==> src/rtl/frame_sync_pkg.sv <==
// ============================================================================
// frame_sync_pkg : state encodings and link defaults for the frame synchroniser
// Rev 1.0
// ============================================================================
`default_nettype none

package frame_sync_pkg;

    localparam logic [2:0] ST_HUNT     = 3'b000;
    localparam logic [2:0] ST_FLYWHEEL = 3'b001;
    localparam logic [2:0] ST_LOCK     = 3'b010;
    localparam logic [2:0] ST_VERIFY   = 3'b011;

    localparam int         DEFAULT_SYNC_LEN  = 8;
    localparam logic [7:0] DEFAULT_SYNC_WORD = 8'h7E;
    localparam int         DEFAULT_FRAME_LEN = 64;

    function automatic logic [7:0] sat_inc8(input logic [7:0] value);
        return (value == 8'hFF) ? value : value + 8'd1;
    endfunction

endpackage

`default_nettype wire

==> src/rtl/sync_word_matcher.sv <==
// ============================================================================
// sync_word_matcher : Hamming-distance compare of a window against a sync word
// Rev 1.0
// ============================================================================
`default_nettype none

module sync_word_matcher #(
    parameter int                  SYNC_LEN  = 8,
    parameter logic [SYNC_LEN-1:0] SYNC_WORD = 8'h7E,
    parameter int                  MAX_ERR   = 0
) (
    input  logic [SYNC_LEN-1:0] window,
    output logic                match
);

    localparam int ERR_W = $clog2(SYNC_LEN + 1);

    logic [SYNC_LEN-1:0] w_diff;
    logic [ERR_W-1:0]    w_err;

    assign w_diff = window ^ SYNC_WORD;

    always_comb begin
        w_err = '0;
        for (int i = 0; i < SYNC_LEN; i++) begin
            w_err = w_err + ERR_W'(w_diff[i]);
        end
    end

    assign match = (w_err <= ERR_W'(MAX_ERR));

endmodule

`default_nettype wire

==> src/rtl/frame_sync_param.sv <==
// ============================================================================
// frame_sync_param : serial frame synchroniser with hunt/verify/lock/flywheel
// Rev 1.0
// ============================================================================
`default_nettype none

module frame_sync_param
    import frame_sync_pkg::*;
#(
    parameter int                  SYNC_LEN  = DEFAULT_SYNC_LEN,
    parameter logic [SYNC_LEN-1:0] SYNC_WORD = SYNC_LEN'(DEFAULT_SYNC_WORD),
    parameter int                  FRAME_LEN = DEFAULT_FRAME_LEN,
    parameter int                  BACK_N    = 2,
    parameter int                  FWD_N     = 2,
    parameter int                  MAX_ERR   = 0,
    parameter int                  CNT_W     = $clog2(FRAME_LEN)
) (
    input  logic       clk_out,
    input  logic       rst,
    input  logic       data_in,
    input  logic       data_valid,
    output logic       is_frame_synchronized,
    output logic [2:0] synchronizer_state,
    output logic       data_sync_out,
    output logic       frame_start,
    output logic [7:0] lock_loss_cnt
);

    logic [SYNC_LEN-1:0] r_buf;
    logic [2:0]          r_state;
    logic [CNT_W-1:0]    r_bit_cnt;
    logic [2:0]          r_hit_cnt;
    logic [2:0]          r_miss_cnt;
    logic [7:0]          r_loss_cnt;
    logic                r_data_sync;
    logic                r_frame_start;

    logic                w_match;
    logic                w_checkpoint;
    logic                w_accept;
    logic [2:0]          w_state_nxt;
    logic [CNT_W-1:0]    w_cnt_nxt;
    logic [2:0]          w_hit_nxt;
    logic [2:0]          w_hit_inc;
    logic [2:0]          w_miss_nxt;
    logic [2:0]          w_miss_inc;
    logic [7:0]          w_loss_nxt;

    sync_word_matcher #(
        .SYNC_LEN  (SYNC_LEN),
        .SYNC_WORD (SYNC_WORD),
        .MAX_ERR   (MAX_ERR)
    ) u_matcher (
        .window (r_buf),
        .match  (w_match)
    );

    // Outside HUNT only the bit at the frame boundary may judge the sync word.
    assign w_checkpoint = data_valid && (r_state != ST_HUNT) &&
                          (r_bit_cnt == CNT_W'(FRAME_LEN - 1));
    assign w_hit_inc    = r_hit_cnt + 3'd1;
    assign w_miss_inc   = r_miss_cnt + 3'd1;

    always_comb begin
        w_state_nxt = r_state;
        w_cnt_nxt   = r_bit_cnt;
        w_hit_nxt   = r_hit_cnt;
        w_miss_nxt  = r_miss_cnt;
        w_loss_nxt  = r_loss_cnt;
        w_accept    = 1'b0;
        if (data_valid) begin
            if ((r_state == ST_HUNT) || w_checkpoint) begin
                w_cnt_nxt = '0;
            end else begin
                w_cnt_nxt = r_bit_cnt + 1'b1;
            end
            case (r_state)
                ST_HUNT: begin
                    if (w_match) begin
                        w_accept    = 1'b1;
                        w_hit_nxt   = 3'd1;
                        w_state_nxt = (BACK_N == 1) ? ST_LOCK : ST_VERIFY;
                    end
                end
                ST_VERIFY: begin
                    if (w_checkpoint && w_match) begin
                        w_accept  = 1'b1;
                        w_hit_nxt = w_hit_inc;
                        if (w_hit_inc == 3'(BACK_N)) begin
                            w_state_nxt = ST_LOCK;
                        end
                    end else if (w_checkpoint) begin
                        w_hit_nxt   = '0;
                        w_state_nxt = ST_HUNT;
                    end
                end
                ST_LOCK: begin
                    if (w_checkpoint && w_match) begin
                        w_accept = 1'b1;
                    end else if (w_checkpoint) begin
                        if (FWD_N == 1) begin
                            w_state_nxt = ST_HUNT;
                            w_hit_nxt   = '0;
                            w_loss_nxt  = sat_inc8(r_loss_cnt);
                        end else begin
                            w_miss_nxt  = 3'd1;
                            w_state_nxt = ST_FLYWHEEL;
                        end
                    end
                end
                ST_FLYWHEEL: begin
                    if (w_checkpoint && w_match) begin
                        w_accept    = 1'b1;
                        w_miss_nxt  = '0;
                        w_state_nxt = ST_LOCK;
                    end else if (w_checkpoint) begin
                        if (w_miss_inc == 3'(FWD_N)) begin
                            w_miss_nxt  = '0;
                            w_hit_nxt   = '0;
                            w_state_nxt = ST_HUNT;
                            w_loss_nxt  = sat_inc8(r_loss_cnt);
                        end else begin
                            w_miss_nxt = w_miss_inc;
                        end
                    end
                end
                default: begin
                    w_state_nxt = ST_HUNT;
                    w_hit_nxt   = '0;
                    w_miss_nxt  = '0;
                end
            endcase
        end
    end

    always_ff @(posedge clk_out or posedge rst) begin
        if (rst) begin
            r_buf         <= '0;
            r_state       <= ST_HUNT;
            r_bit_cnt     <= '0;
            r_hit_cnt     <= '0;
            r_miss_cnt    <= '0;
            r_loss_cnt    <= '0;
            r_data_sync   <= 1'b0;
            r_frame_start <= 1'b0;
        end else begin
            // The strobe is a single-cycle pulse even if data_valid drops next.
            r_frame_start <= w_accept;
            if (data_valid) begin
                r_buf       <= {r_buf[SYNC_LEN-2:0], data_in};
                r_data_sync <= r_buf[SYNC_LEN-1];
                r_state     <= w_state_nxt;
                r_bit_cnt   <= w_cnt_nxt;
                r_hit_cnt   <= w_hit_nxt;
                r_miss_cnt  <= w_miss_nxt;
                r_loss_cnt  <= w_loss_nxt;
            end
        end
    end

    assign is_frame_synchronized = (r_state == ST_LOCK) || (r_state == ST_FLYWHEEL);
    assign synchronizer_state    = r_state;
    assign data_sync_out         = r_data_sync;
    assign frame_start           = r_frame_start;
    assign lock_loss_cnt         = r_loss_cnt;

endmodule

`default_nettype wire

==> config.mk <==
export PLATFORM = asap7
export DESIGN_NAME = frame_sync_param
export DESIGN_NICKNAME = d
export VERILOG_FILES = /design/src/rtl/frame_sync_pkg.sv /design/src/rtl/sync_word_matcher.sv /design/src/rtl/frame_sync_param.sv
export SDC_FILE = /design/constraint.sdc
export NUM_CORES = 1
export LEC_CHECK = 0
export BUFFER_PORTS_ARGS = -buffer_cell BUFx4_ASAP7_75t_R
export CAP_MARGIN = 20
export CORE_MARGIN = 2
export CORE_UTILIZATION = 45
export CORNER = TC
export DETAILED_ROUTE_END_ITERATION = 8
export SKIP_LAST_GASP = 1
export SLEW_MARGIN = 0
export SYNTH_ARGS = -nofsm -noshare
export SYNTH_HDL_FRONTEND = slang
export SYNTH_HIERARCHICAL = 1
export SYNTH_MINIMUM_KEEP_SIZE = 0
export SYNTH_SLANG_ARGS = --single-unit
==> constraint.sdc <==
# times in ps, capacitances in fF
create_clock -name clk_out -period 550 [get_ports clk_out]
set_input_delay 82.5 -clock clk_out [delete_from_list [all_inputs] [get_ports clk_out]]
set_output_delay 82.5 -clock clk_out [all_outputs]
set_load 2 [all_outputs]
==> out/qor.csv, run 1 <==
metric,value,unit
Crit Path Class,flip-flop to flip-flop,
first-pass GRT wire length,792,um
RSZ-0062 raised after global routing,false,
Yosys reg bits,32,
FP Rows,27,
Final Skew,4.91,ps
area grow syn2layout,18.1,%
"Slowest-stage cell, CP",DFFASRHQNx1,
First DRT Iteration DRCs,38,
final period utilization,66.9,%
Critical path origin,synchronizer_state[1],
CP max FO,17,
hold_buf cts,0,
Core Area,55.5,um2
worst path arrival time,401,ps
# clock sinks,32,
CTS Buf Count,5,
Syn Inst Count,200,
initial core utilization,48.1,%
Hold Crit Class,input pin to flip-flop,
NumNets Final,249,
Finish-stage setup viols,0,
GRT Resource Usage Total,4.40,%
number of buffers on the longest clock path,2,
"IR drop worst, VDD",1.18,mV
layout cell share with drive strength beyond 1,22.0,%
H-Tree Depth,2,
WL/cell,1.59,um
die width,11.7,um
CTS tree,done,
buffer type at the clock tree root,BUFx2,
post-route cell area,31.5,um2
WHS,56.7,ps
total gr overflow,0,
crit path time final,368,ps
most repeated library cell on the critical path,OR4x1,
Critical R2R Launch,synchronizer_state[1],
Antenna Cells,0,
Pre-Repair DR Iteration Count,3,
Buffers on Ports,16,
Resized cells post-CTS,0,
Slew HR,14.8,%
clock latency reported for the late side of the worst-skew pair,52,ps
post-CTS setup buffers,0,
Placed Area,30.6,um2
leakage,0.0218,uW
crit path launch type,flip-flop,
drt drc,0,
status,"complete, no violations",
count of final hold-check violations,0,
Worst-Margin Slew,273,ps
Ports,18,
Worst Path Buf+Inv,0,
filler cell count,320,
die height,11.7,um
Mapped Area,26.7,um2
Detailed Place HPWL,359,um
crit-path cells,AND2x2 -> OR4x2 -> OR4x1 -> OR4x1 -> XNOR2x1,
area of the multi-input gates,12.1,um2
Vias/cell,6.07,
sequential share of the synthesized area,45.4,%
Vias,1820,
setup TNS,0,ps
MaxCap Viol Count,0,
Crit path max-delay family,simple AND/OR/NAND/NOR gates,
Synth warnings,33,
FF+latch area,12.1,um2
total die area,137,um2
number of global-route vias before repair,1723,
Detailed Route WL,477,um
Worst Setup End Kind,flip-flop,
"slowest stage delay, CP",118,ps
Antenna Nets Post-Route,0,
largest net degree at the start of global routing,33,
Clock Pin Slew Worst Setup and Hold Paths,31,ps
pwr dens,6930,nW/um2
Final GP Congestion,0.553,
hold path startpoint,data_in,
Avg Inst Size Synth,0.133,um2
max-slew violations,0,
Fmax,2.72,GHz
worst endpoint required time,583,ps
Synth cell types,31,
-- state kept, by name, indices dropped and copies added, names as in the netlist --
register	cells
r_bit_cnt	6
data_sync_out	1
r_hit_cnt	3
lock_loss_cnt	8
r_miss_cnt	3
frame_start	1
synchronizer_state	2
r_buf	8
-- cell usage after synthesis --
cell / instances / area (um2)
AOI22x1: 1 / 0.146
AO221x1: 1 / 0.146
OR5x1: 3 / 0.350
AOI211x1: 1 / 0.175
OA21x2: 13 / 1.33
OAI21x1: 1 / 0.117
TIEHIx1: 1 / 0.0437
OR2x2: 3 / 0.262
NAND2x1: 15 / 1.31
XOR2x2: 1 / 0.160
OA211x2: 3 / 0.350
AO32x1: 1 / 0.117
OAI22x1: 2 / 0.292
XNOR2x2: 2 / 0.321
TIELOx1: 1 / 0.0437
AND2x2: 6 / 0.525
BUFx3: 1 / 0.0875
XNOR2x1: 3 / 0.525
AO21x1: 14 / 1.22
BUFx2: 8 / 0.583
OR4x2: 1 / 0.117
INVx1: 39 / 1.71
NOR3x1: 1 / 0.160
AND4x1: 5 / 0.510
OR3x1: 12 / 1.05
OR4x1: 8 / 0.816
AND5x2: 1 / 0.292
DFFASRHQNx1: 32 / 12.1
AND3x1: 7 / 0.612
NOR2x1: 11 / 0.962
AOI21x1: 2 / 0.233
-- logic make-up after synthesis --
| group | after synthesis | synth area share [%] |
|---|---|---|
| AND/OR/NAND/NOR | 73 | 26.1 |
| buffers and inverters | 48 | 8.90 |
| AO/OA/AOI/OAI | 39 | 15.5 |
| flip-flops | 32 | 45.4 |
| XOR/XNOR | 6 | 3.77 |
| other | 2 | 0.328 |
-- metal layers --
layer | part of all wire [%] | global-route usage (%) | up-vias | routed length (um)
M3 | 50 | 8.77 | 76 | 240
M5 | 1.7 | 1.17 | 0 | 8
M4 | 7.1 | 1.96 | 15 | 34
M1 | - | - | 710 | -
M6 | 0 | 0 | 0 | 0
M7 | 0 | 0 | - | 0
M2 | 40 | 9.52 | 1019 | 193
-- layout by cell type, fill, tap and decap left out --
cell type	synthesis	final
AND4x1	5	5
OAI22x1	2	2
BUFx4	0	16
BUFx8	0	1
OA21x2	13	13
AO221x1	1	1
TIEHIx1	1	32
INVx1	39	39
AO32x1	1	1
AOI22x1	1	1
BUFx10	0	2
XOR2x2	1	1
OR4x2	1	1
AOI21x1	2	2
OAI21x1	1	1
NOR3x1	1	1
OA211x2	3	3
XNOR2x1	3	3
OR2x2	3	3
DFFASRHQNx1	32	32
TIELOx1	1	1
NOR2x1	11	11
BUFx2	8	5
OR4x1	8	8
OR3x1	12	12
AND3x1	7	7
AO21x1	14	14
XNOR2x2	2	2
AOI211x1	1	1
AND2x2	6	6
OR5x1	3	3
NAND2x1	15	15
AND5x2	1	1
-- metrics by stage --
step / setup WS, ps / total power (uW) / instances / utilization, %
2_1_floorplan: 219 / 155 / 231 / -
3_3_place_gp: 181 / 165 / 292 / 55.1
3_5_place_dp: 173 / 167 / 292 / 55.1
4_1_cts: 182 / 220 / 300 / 56.8
5_1_grt: 172 / 227 / 300 / 56.8
6_report: 182 / 218 / 300 / 56.8
-- worst paths after layout --
kind	end	slack [ps]	cells after the start
min	r_buf[0]	57	2
max in group asynchronous	r_buf[3]	402	2
max reg2reg	lock_loss_cnt[6]	182	5
min in group asynchronous	r_bit_cnt[0]	105	2
min reg2reg	r_miss_cnt[1]	61	1
max	lock_loss_cnt[6]	182	5
-- power breakdown --
group	switching, uW	internal (uW)
sequential	18.5	80.3
combinational	31.9	33.8
clock	23.6	30.4
total	74.0	144
-- cell type report --
class / instances / area share (%)
flip-flops and latches: 32 / 38.5
multi-input cells: 118 / 38.4
inverters: 39 / 5.41
repair buffers: 16 / 5.18
well taps: 54 / 4.99
tie cells: 33 / 4.58
clock buffers: 8 / 3.01
Note: power is estimated with default switching activity, not from simulation.
==> run 2, diff against run 1 <==
Settings changed: ABC_AREA set to 1.
Clock period 550 ps to 350 ps, I/O delays scaled along.
==> run 2 against run 1 <==
Combinational power rose by 110%. Routed wire length decreased by 8.6%. Core utilization is 1.3 points lower. Total power up 50%. Cell area is 11% higher. Worst setup slack lost 150 ps. Via count is 2.1% lower. Flip-flop and latch count stayed put. Hold slack got worse by 29 ps. Die area increased by 7.4%. Cell count increased by 10%. Clock-buffer cell count did not move.
==> out/qor.csv, run 2 <==
metric,value,unit,change
Yosys reg bits,32,,unchanged
drt drc,0,,unchanged
"slowest stage delay, CP",93,ps,-25 ps
WHS,27.4,ps,-29.3 ps
crit-path cells,NAND2x2 -> INVx2 -> NOR2x1 -> BUFx4,,
H-Tree Depth,2,,unchanged
CP max FO,7,,-10
commonest cells in the netlist,"INVx1, DFFASRHQNx1, NOR2x1",,
Detailed Route WL,436,um,-8.6%
post-synthesis simple-gate area fraction,31.2,%,+5.1 points
"count leader, synth",INVx1,,
Synth area leader,DFFASRHQNx1,,
crit path time final,315,ps,
"commonest non-fill, non-tap cell in the layout",INVx1,,
Vias/cell,5.40,,-11%
Vias,1782,,-2.1%
WL/cell,1.32,um,-17%
final period utilization,90.0,%,
initial core utilization,47.2,%,-0.93 points
sequential share of the synthesized area,40.8,%,-4.6 points
"IR drop worst, VDD",2.92,mV,+150%
Synth warnings,33,,unchanged
Buffers on Ports,16,,unchanged
CTS tree,done,,
layout cell share with drive strength beyond 1,24.3,%,+2.3 points
count of final hold-check violations,0,,unchanged
status,"complete, no violations",,
"commonest non-fill, non-tap cells in the layout","INVx1, NOR2x1, DFFASRHQNx1, TIEHIx1, AO21x1",,
Worst Setup End Kind,output pin,,
Hold Path Sink,r_buf[0],,
Finish-stage setup viols,0,,unchanged
largest cells by area after synthesis,"DFFASRHQNx1, NOR2x1, OAI21x1",,
FP Rows,29,,+7.4%
hold path cells,2,,unchanged
Crit Path Class,flip-flop to output pin,,
pre-CTS setup slack,45.7,ps,-127 ps
R2R Path End,synchronizer_state[1],,
largest family of logic cells by synthesized area,simple AND/OR/NAND/NOR gates,,
crit path launch type,flip-flop,,
post-synthesis compound-gate area fraction,15.1,%,-0.39 points
Final GP Congestion,0.555,,+0.34%
Worst-Margin Slew,98.6,ps,-174 ps
Fmax,3.17,GHz,
Resized cells post-CTS,0,,unchanged
number of buffers on the longest clock path,2,,unchanged
first-pass GRT wire length,752,um,-5.1%
"reg-to-reg slack, setup",47,ps,-135 ps
hold_buf cts,0,,unchanged
largest net degree at the start of global routing,33,,unchanged
die height,12.1,um,+3.6%
adder-cell share of the synthesized area,0,%,unchanged
RSZ-0062 raised after global routing,false,,
area grow syn2layout,17.6,%,
Clock Pin Slew Worst Setup and Hold Paths,29,ps,-2 ps
# clock sinks,32,,unchanged
MaxCap Viol Count,0,,unchanged
total die area,147,um2,+7.4%
Avg Inst Size Synth,0.136,um2,+1.6%
buffer type at the clock tree root,BUFx2,,
Final Skew,4.43,ps,-0.485 ps
Pre-Repair DR Iteration Count,3,,unchanged
First DRT Iteration DRCs,38,,unchanged
total gr overflow,0,,unchanged
Antenna Nets Post-Route,0,,unchanged
pwr dens,9370,nW/um2,+35%
Synth cell types,30,,-3.2%
Ports,18,,unchanged
XOR/XNOR Fraction of Synth Area,4.86,%,+1.1 points
Hold Crit Class,input pin to flip-flop,,
Critical R2R Launch,r_buf[7],,
Core Area,63.0,um2,+14%
NumNets Final,275,,+10%
Synth top area share,40.8,%,-4.6 points
die width,12.1,um,+3.6%
Async SR Flop Fraction,100,%,unchanged
number of global-route vias before repair,1669,,-3.1%
"Slowest-stage cell, CP",DFFASRHQNx1,,
Slew HR,69.2,%,+54 points
GRT Resource Usage Total,3.85,%,-0.54 points
hold path startpoint,data_in,,
setup slack after layout,34.8,ps,-147 ps
Detailed Place HPWL,343,um,-4.6%
CTS Buf Count,5,,unchanged
Mapped Area,29.7,um2,+11%
FF-to-FF path depth,12,,+7
max-slew violations,0,,unchanged
post-CTS setup buffers,0,,unchanged
Syn Inst Count,219,,+9.5%
worst endpoint required time,298,ps,-286 ps
worst path arrival time,263,ps,-139 ps
Pwr Total,327,uW,+50%
clock latency reported for the late side of the worst-skew pair,50,ps,-2 ps
Antenna Cells,0,,unchanged
leakage,0.0259,uW,+19%
Most used DFF post-synth,DFFASRHQNx1,,
setup TNS,0,ps,unchanged
run 2: cell count changes after synthesis, moves of 7 or more:
| cell | before | now |
|---|---|---|
| OA21x2 | 13 | 1 |
| INVx2 | 0 | 7 |
| OAI21x1 | 1 | 17 |
| OR4x1 | 8 | 0 |
| NOR2x1 | 11 | 32 |
| XOR2x2 | 1 | 8 |
run 2: worst max-delay path, delay by kind of cell (launching register included):
family | cells | cell delay, ps
buffers and inverters | 2 | 55
flip-flops | 1 | 93
AND/OR/NAND/NOR | 2 | 64
run 2: cells by family (layout without fill, tap and decap cells):
kind of cell | after synthesis | after routing
simple gates | 87 | 87
flops | 32 | 32
other cells | 2 | 33
xor+xnor | 9 | 9
buf+inv | 46 | 68
compound gates | 43 | 43
run 2: per-stage QoR:
| stage | utilization [%] | cell area, um2 | cells |
|---|---|---|---|
| global route | 55.5 | 34.9 | 330 |
| finish | 55.5 | 34.9 | 330 |
| global placement | 54.4 | 34.3 | 322 |
| CTS | 55.5 | 34.9 | 330 |
| floorplan | - | 31.1 | 250 |
| detailed placement | 54.4 | 34.3 | 322 |
run 2: final cells by class:
type                    count  area [um2]
clock buffers               8       0.685
flip-flops and latches     32        12.1
well taps                  58        1.69
tie cells                  33        1.44
repair buffers             18        1.81
multi-input cells         139        15.2
fillers                   359        28.1
inverters                  42        2.01
run 2: where the power goes:
| group | internal (uW) | total (uW) | leakage, uW | switching (uW) |
|---|---|---|---|---|
| combinational | 56.0 | 138 | 0.0198 | 82.3 |
| sequential | 104 | 125 | 0.00535 | 21.1 |
| clock | 29.6 | 64.2 | 0.000716 | 34.6 |
run 2: worst max path at each step:
stage | startpoint | end | slack [ps]
2_1_floorplan | synchronizer_state[1] | r_hit_cnt[0] | 69
3_3_place_gp | r_buf[4] | lock_loss_cnt[6] | 46
3_5_place_dp | r_buf[4] | lock_loss_cnt[6] | 46
4_1_cts | synchronizer_state[1] | is_frame_synchronized | 32
5_1_grt | synchronizer_state[1] | is_frame_synchronized | 22
6_report | synchronizer_state[1] | is_frame_synchronized | 35
run 2: metal layers:
| metal | vias up | track usage, % | wire length, um |
|---|---|---|---|
| M7 | - | 0 | 0 |
| M6 | 0 | 0 | 0 |
| M5 | 0 | 1.18 | 10 |
| M4 | 15 | 1.76 | 24 |
| M3 | 36 | 7.44 | 212 |
| M2 | 984 | 8.44 | 188 |
| M1 | 747 | - | - |
==> run 3, diff against run 2 <==
Settings changed: CORE_ASPECT_RATIO set to 1.25.
==> run 3 against run 2 <==
Sequential power is essentially flat. Core utilization is 0.49 points lower. Via count grew 1.6%. Non-clock buffer count stayed put. Clock-buffer cell count did not move. Routed wire length stayed put. Global-route usage grew 0.12 points. Cell count increased by 2.4%. Flip-flop and latch count stayed put. Sequential share of layout area down 0.23 points. Cell area grew 0.67%. Critical path type unchanged. Critical endpoint unchanged. Largest cell class unchanged.
==> out/qor.csv, run 3 (synthesis gave the netlist of run 2 again) <==
metric,value,unit,change
status,"complete, no violations",,
# clock sinks,32,,unchanged
CTS Buf Count,5,,unchanged
largest net degree at the start of global routing,33,,unchanged
area of the multi-input gates,15.2,um2,unchanged
Ports,18,,unchanged
total die area,147,um2,+0.29%
Final Skew,5.02,ps,+0.591 ps
Crit Path Class,flip-flop to output pin,,
FF+latch area,12.1,um2,unchanged
first-pass GRT wire length,766,um,+1.9%
count of final hold-check violations,0,,unchanged
NumNets Final,275,,unchanged
Vias,1810,,+1.6%
leakage,0.0259,uW,unchanged
Antenna Nets Post-Route,0,,unchanged
number of buffers on the longest clock path,2,,unchanged
Worst Setup End Kind,output pin,,
worst endpoint required time,298,ps,about the same
area grow syn2layout,18.4,%,
crit path launch type,flip-flop,,
FP Rows,33,,+14%
Resized cells post-CTS,0,,unchanged
crit path time final,315,ps,+0.138 ps
CTS tree,done,,
Vias/cell,5.36,,-0.83%
Core Area,64.0,um2,+1.6%
MaxCap Viol Count,0,,unchanged
filler cell count,347,,-3.3%
Pre-Repair DR Iteration Count,4,,+1
drt drc,0,,unchanged
post-CTS setup buffers,0,,unchanged
Final Non-Filler Cells,338,,+2.4%
First DRT Iteration DRCs,25,,-34%
clock latency reported for the late side of the worst-skew pair,50,ps,about the same
Fmax,3.17,GHz,about the same
GRT Resource Usage Total,3.97,%,+0.12 points
pwr dens,9300,nW/um2,-0.71%
H-Tree Depth,2,,unchanged
Worst-Margin Slew,94.3,ps,-4.33 ps
final period utilization,90.1,%,about the same
Detailed Place HPWL,346,um,+0.96%
"reg-to-reg slack, setup",42,ps,-5 ps
max-slew violations,0,,unchanged
CP max FO,7,,unchanged
"IR drop worst, VDD",2.46,mV,-16%
WHS,25.8,ps,-1.63 ps
"commonest non-fill, non-tap cells in the layout","INVx1, NOR2x1, DFFASRHQNx1, TIEHIx1, AO21x1",,
Antenna Cells,0,,unchanged
worst path arrival time,263,ps,about the same
Buffers on Ports,16,,unchanged
die height,13.1,um,+7.9%
Hold Crit Class,input pin to flip-flop,,
number of global-route vias before repair,1780,,+6.7%
Detailed Route WL,436,um,unchanged
"commonest non-fill, non-tap cell in the layout",INVx1,,
buffer type at the clock tree root,BUFx2,,
Pwr Total,327,uW,about the same
WL/cell,1.29,um,-2.4%
initial core utilization,46.4,%,-0.73 points
Slew HR,70.5,%,+1.4 points
RSZ-0062 raised after global routing,false,,
die width,11.3,um,-7.1%
setup TNS,0,ps,unchanged
Final GP Congestion,0.549,,-1.2%
Finish-stage setup viols,0,,unchanged
utilization of the core after routing,55.0,%,-0.49 points
hold_buf cts,0,,unchanged
layout cell share with drive strength beyond 1,24.3,%,unchanged
Clock Pin Slew Worst Setup and Hold Paths,29,ps,about the same
total gr overflow,0,,unchanged
Placed Cells,330,,+2.5%
[run 3: cell counts in the layout (fill, tap and decap cells not counted)]
Identical to the previous run, type by type.
[run 3: final timing paths]
kind,cells after the start,startpoint,to
min,2,data_in,r_buf[0]
max in group asynchronous,3,rst,r_miss_cnt[0]
min in group asynchronous,3,rst,lock_loss_cnt[3]
min reg2reg,1,lock_loss_cnt[7],lock_loss_cnt[7]
max reg2reg,12,r_buf[6],lock_loss_cnt[5]
max,4,synchronizer_state[1],is_frame_synchronized
[run 3: stage by stage]
stage,instance area [um2],worst slack [ps]
global route,35.2,21.0
floorplan,31.1,68.9
detailed placement,34.5,45.0
finish,35.2,34.7
CTS,35.2,32.0
global placement,34.5,46.9
[run 3: final cells by class]
| type | instances | share of cell area [%] |
|---|---|---|
| Multi-Input combinational cell | 139 | 43.1 |
| Sequential cell | 32 | 34.5 |
| Inverter | 42 | 5.72 |
| Tap cell | 66 | 5.47 |
| Timing Repair Buffer | 18 | 5.14 |
| Tie cell | 33 | 4.10 |
| Clock buffer | 8 | 1.95 |
[run 3: critical path, stage by stage (launching register included)]
cell and delay, ps:
DFFASRHQNx1 93, NAND2x2 44, INVx2 25, NOR2x1 19, BUFx4 29
[run 3: per-layer routing]
| layer | wire (um) | global-route usage [%] | up-vias |
|---|---|---|---|
| M1 | - | - | 748 |
| M2 | 165 | 7.99 | 995 |
| M3 | 232 | 8.45 | 49 |
| M4 | 27 | 1.74 | 18 |
| M5 | 10 | 1.08 | 0 |
| M6 | 0 | 0 | 0 |
| M7 | 0 | 0 | - |
[run 3: power breakdown]
group          leakage [uW]  internal, uW  switching, uW  total (uW)
logic                0.0198          56.0           82.2         138
clock network      0.000716          29.6           34.6        64.2
registers           0.00535           104           21.1         125
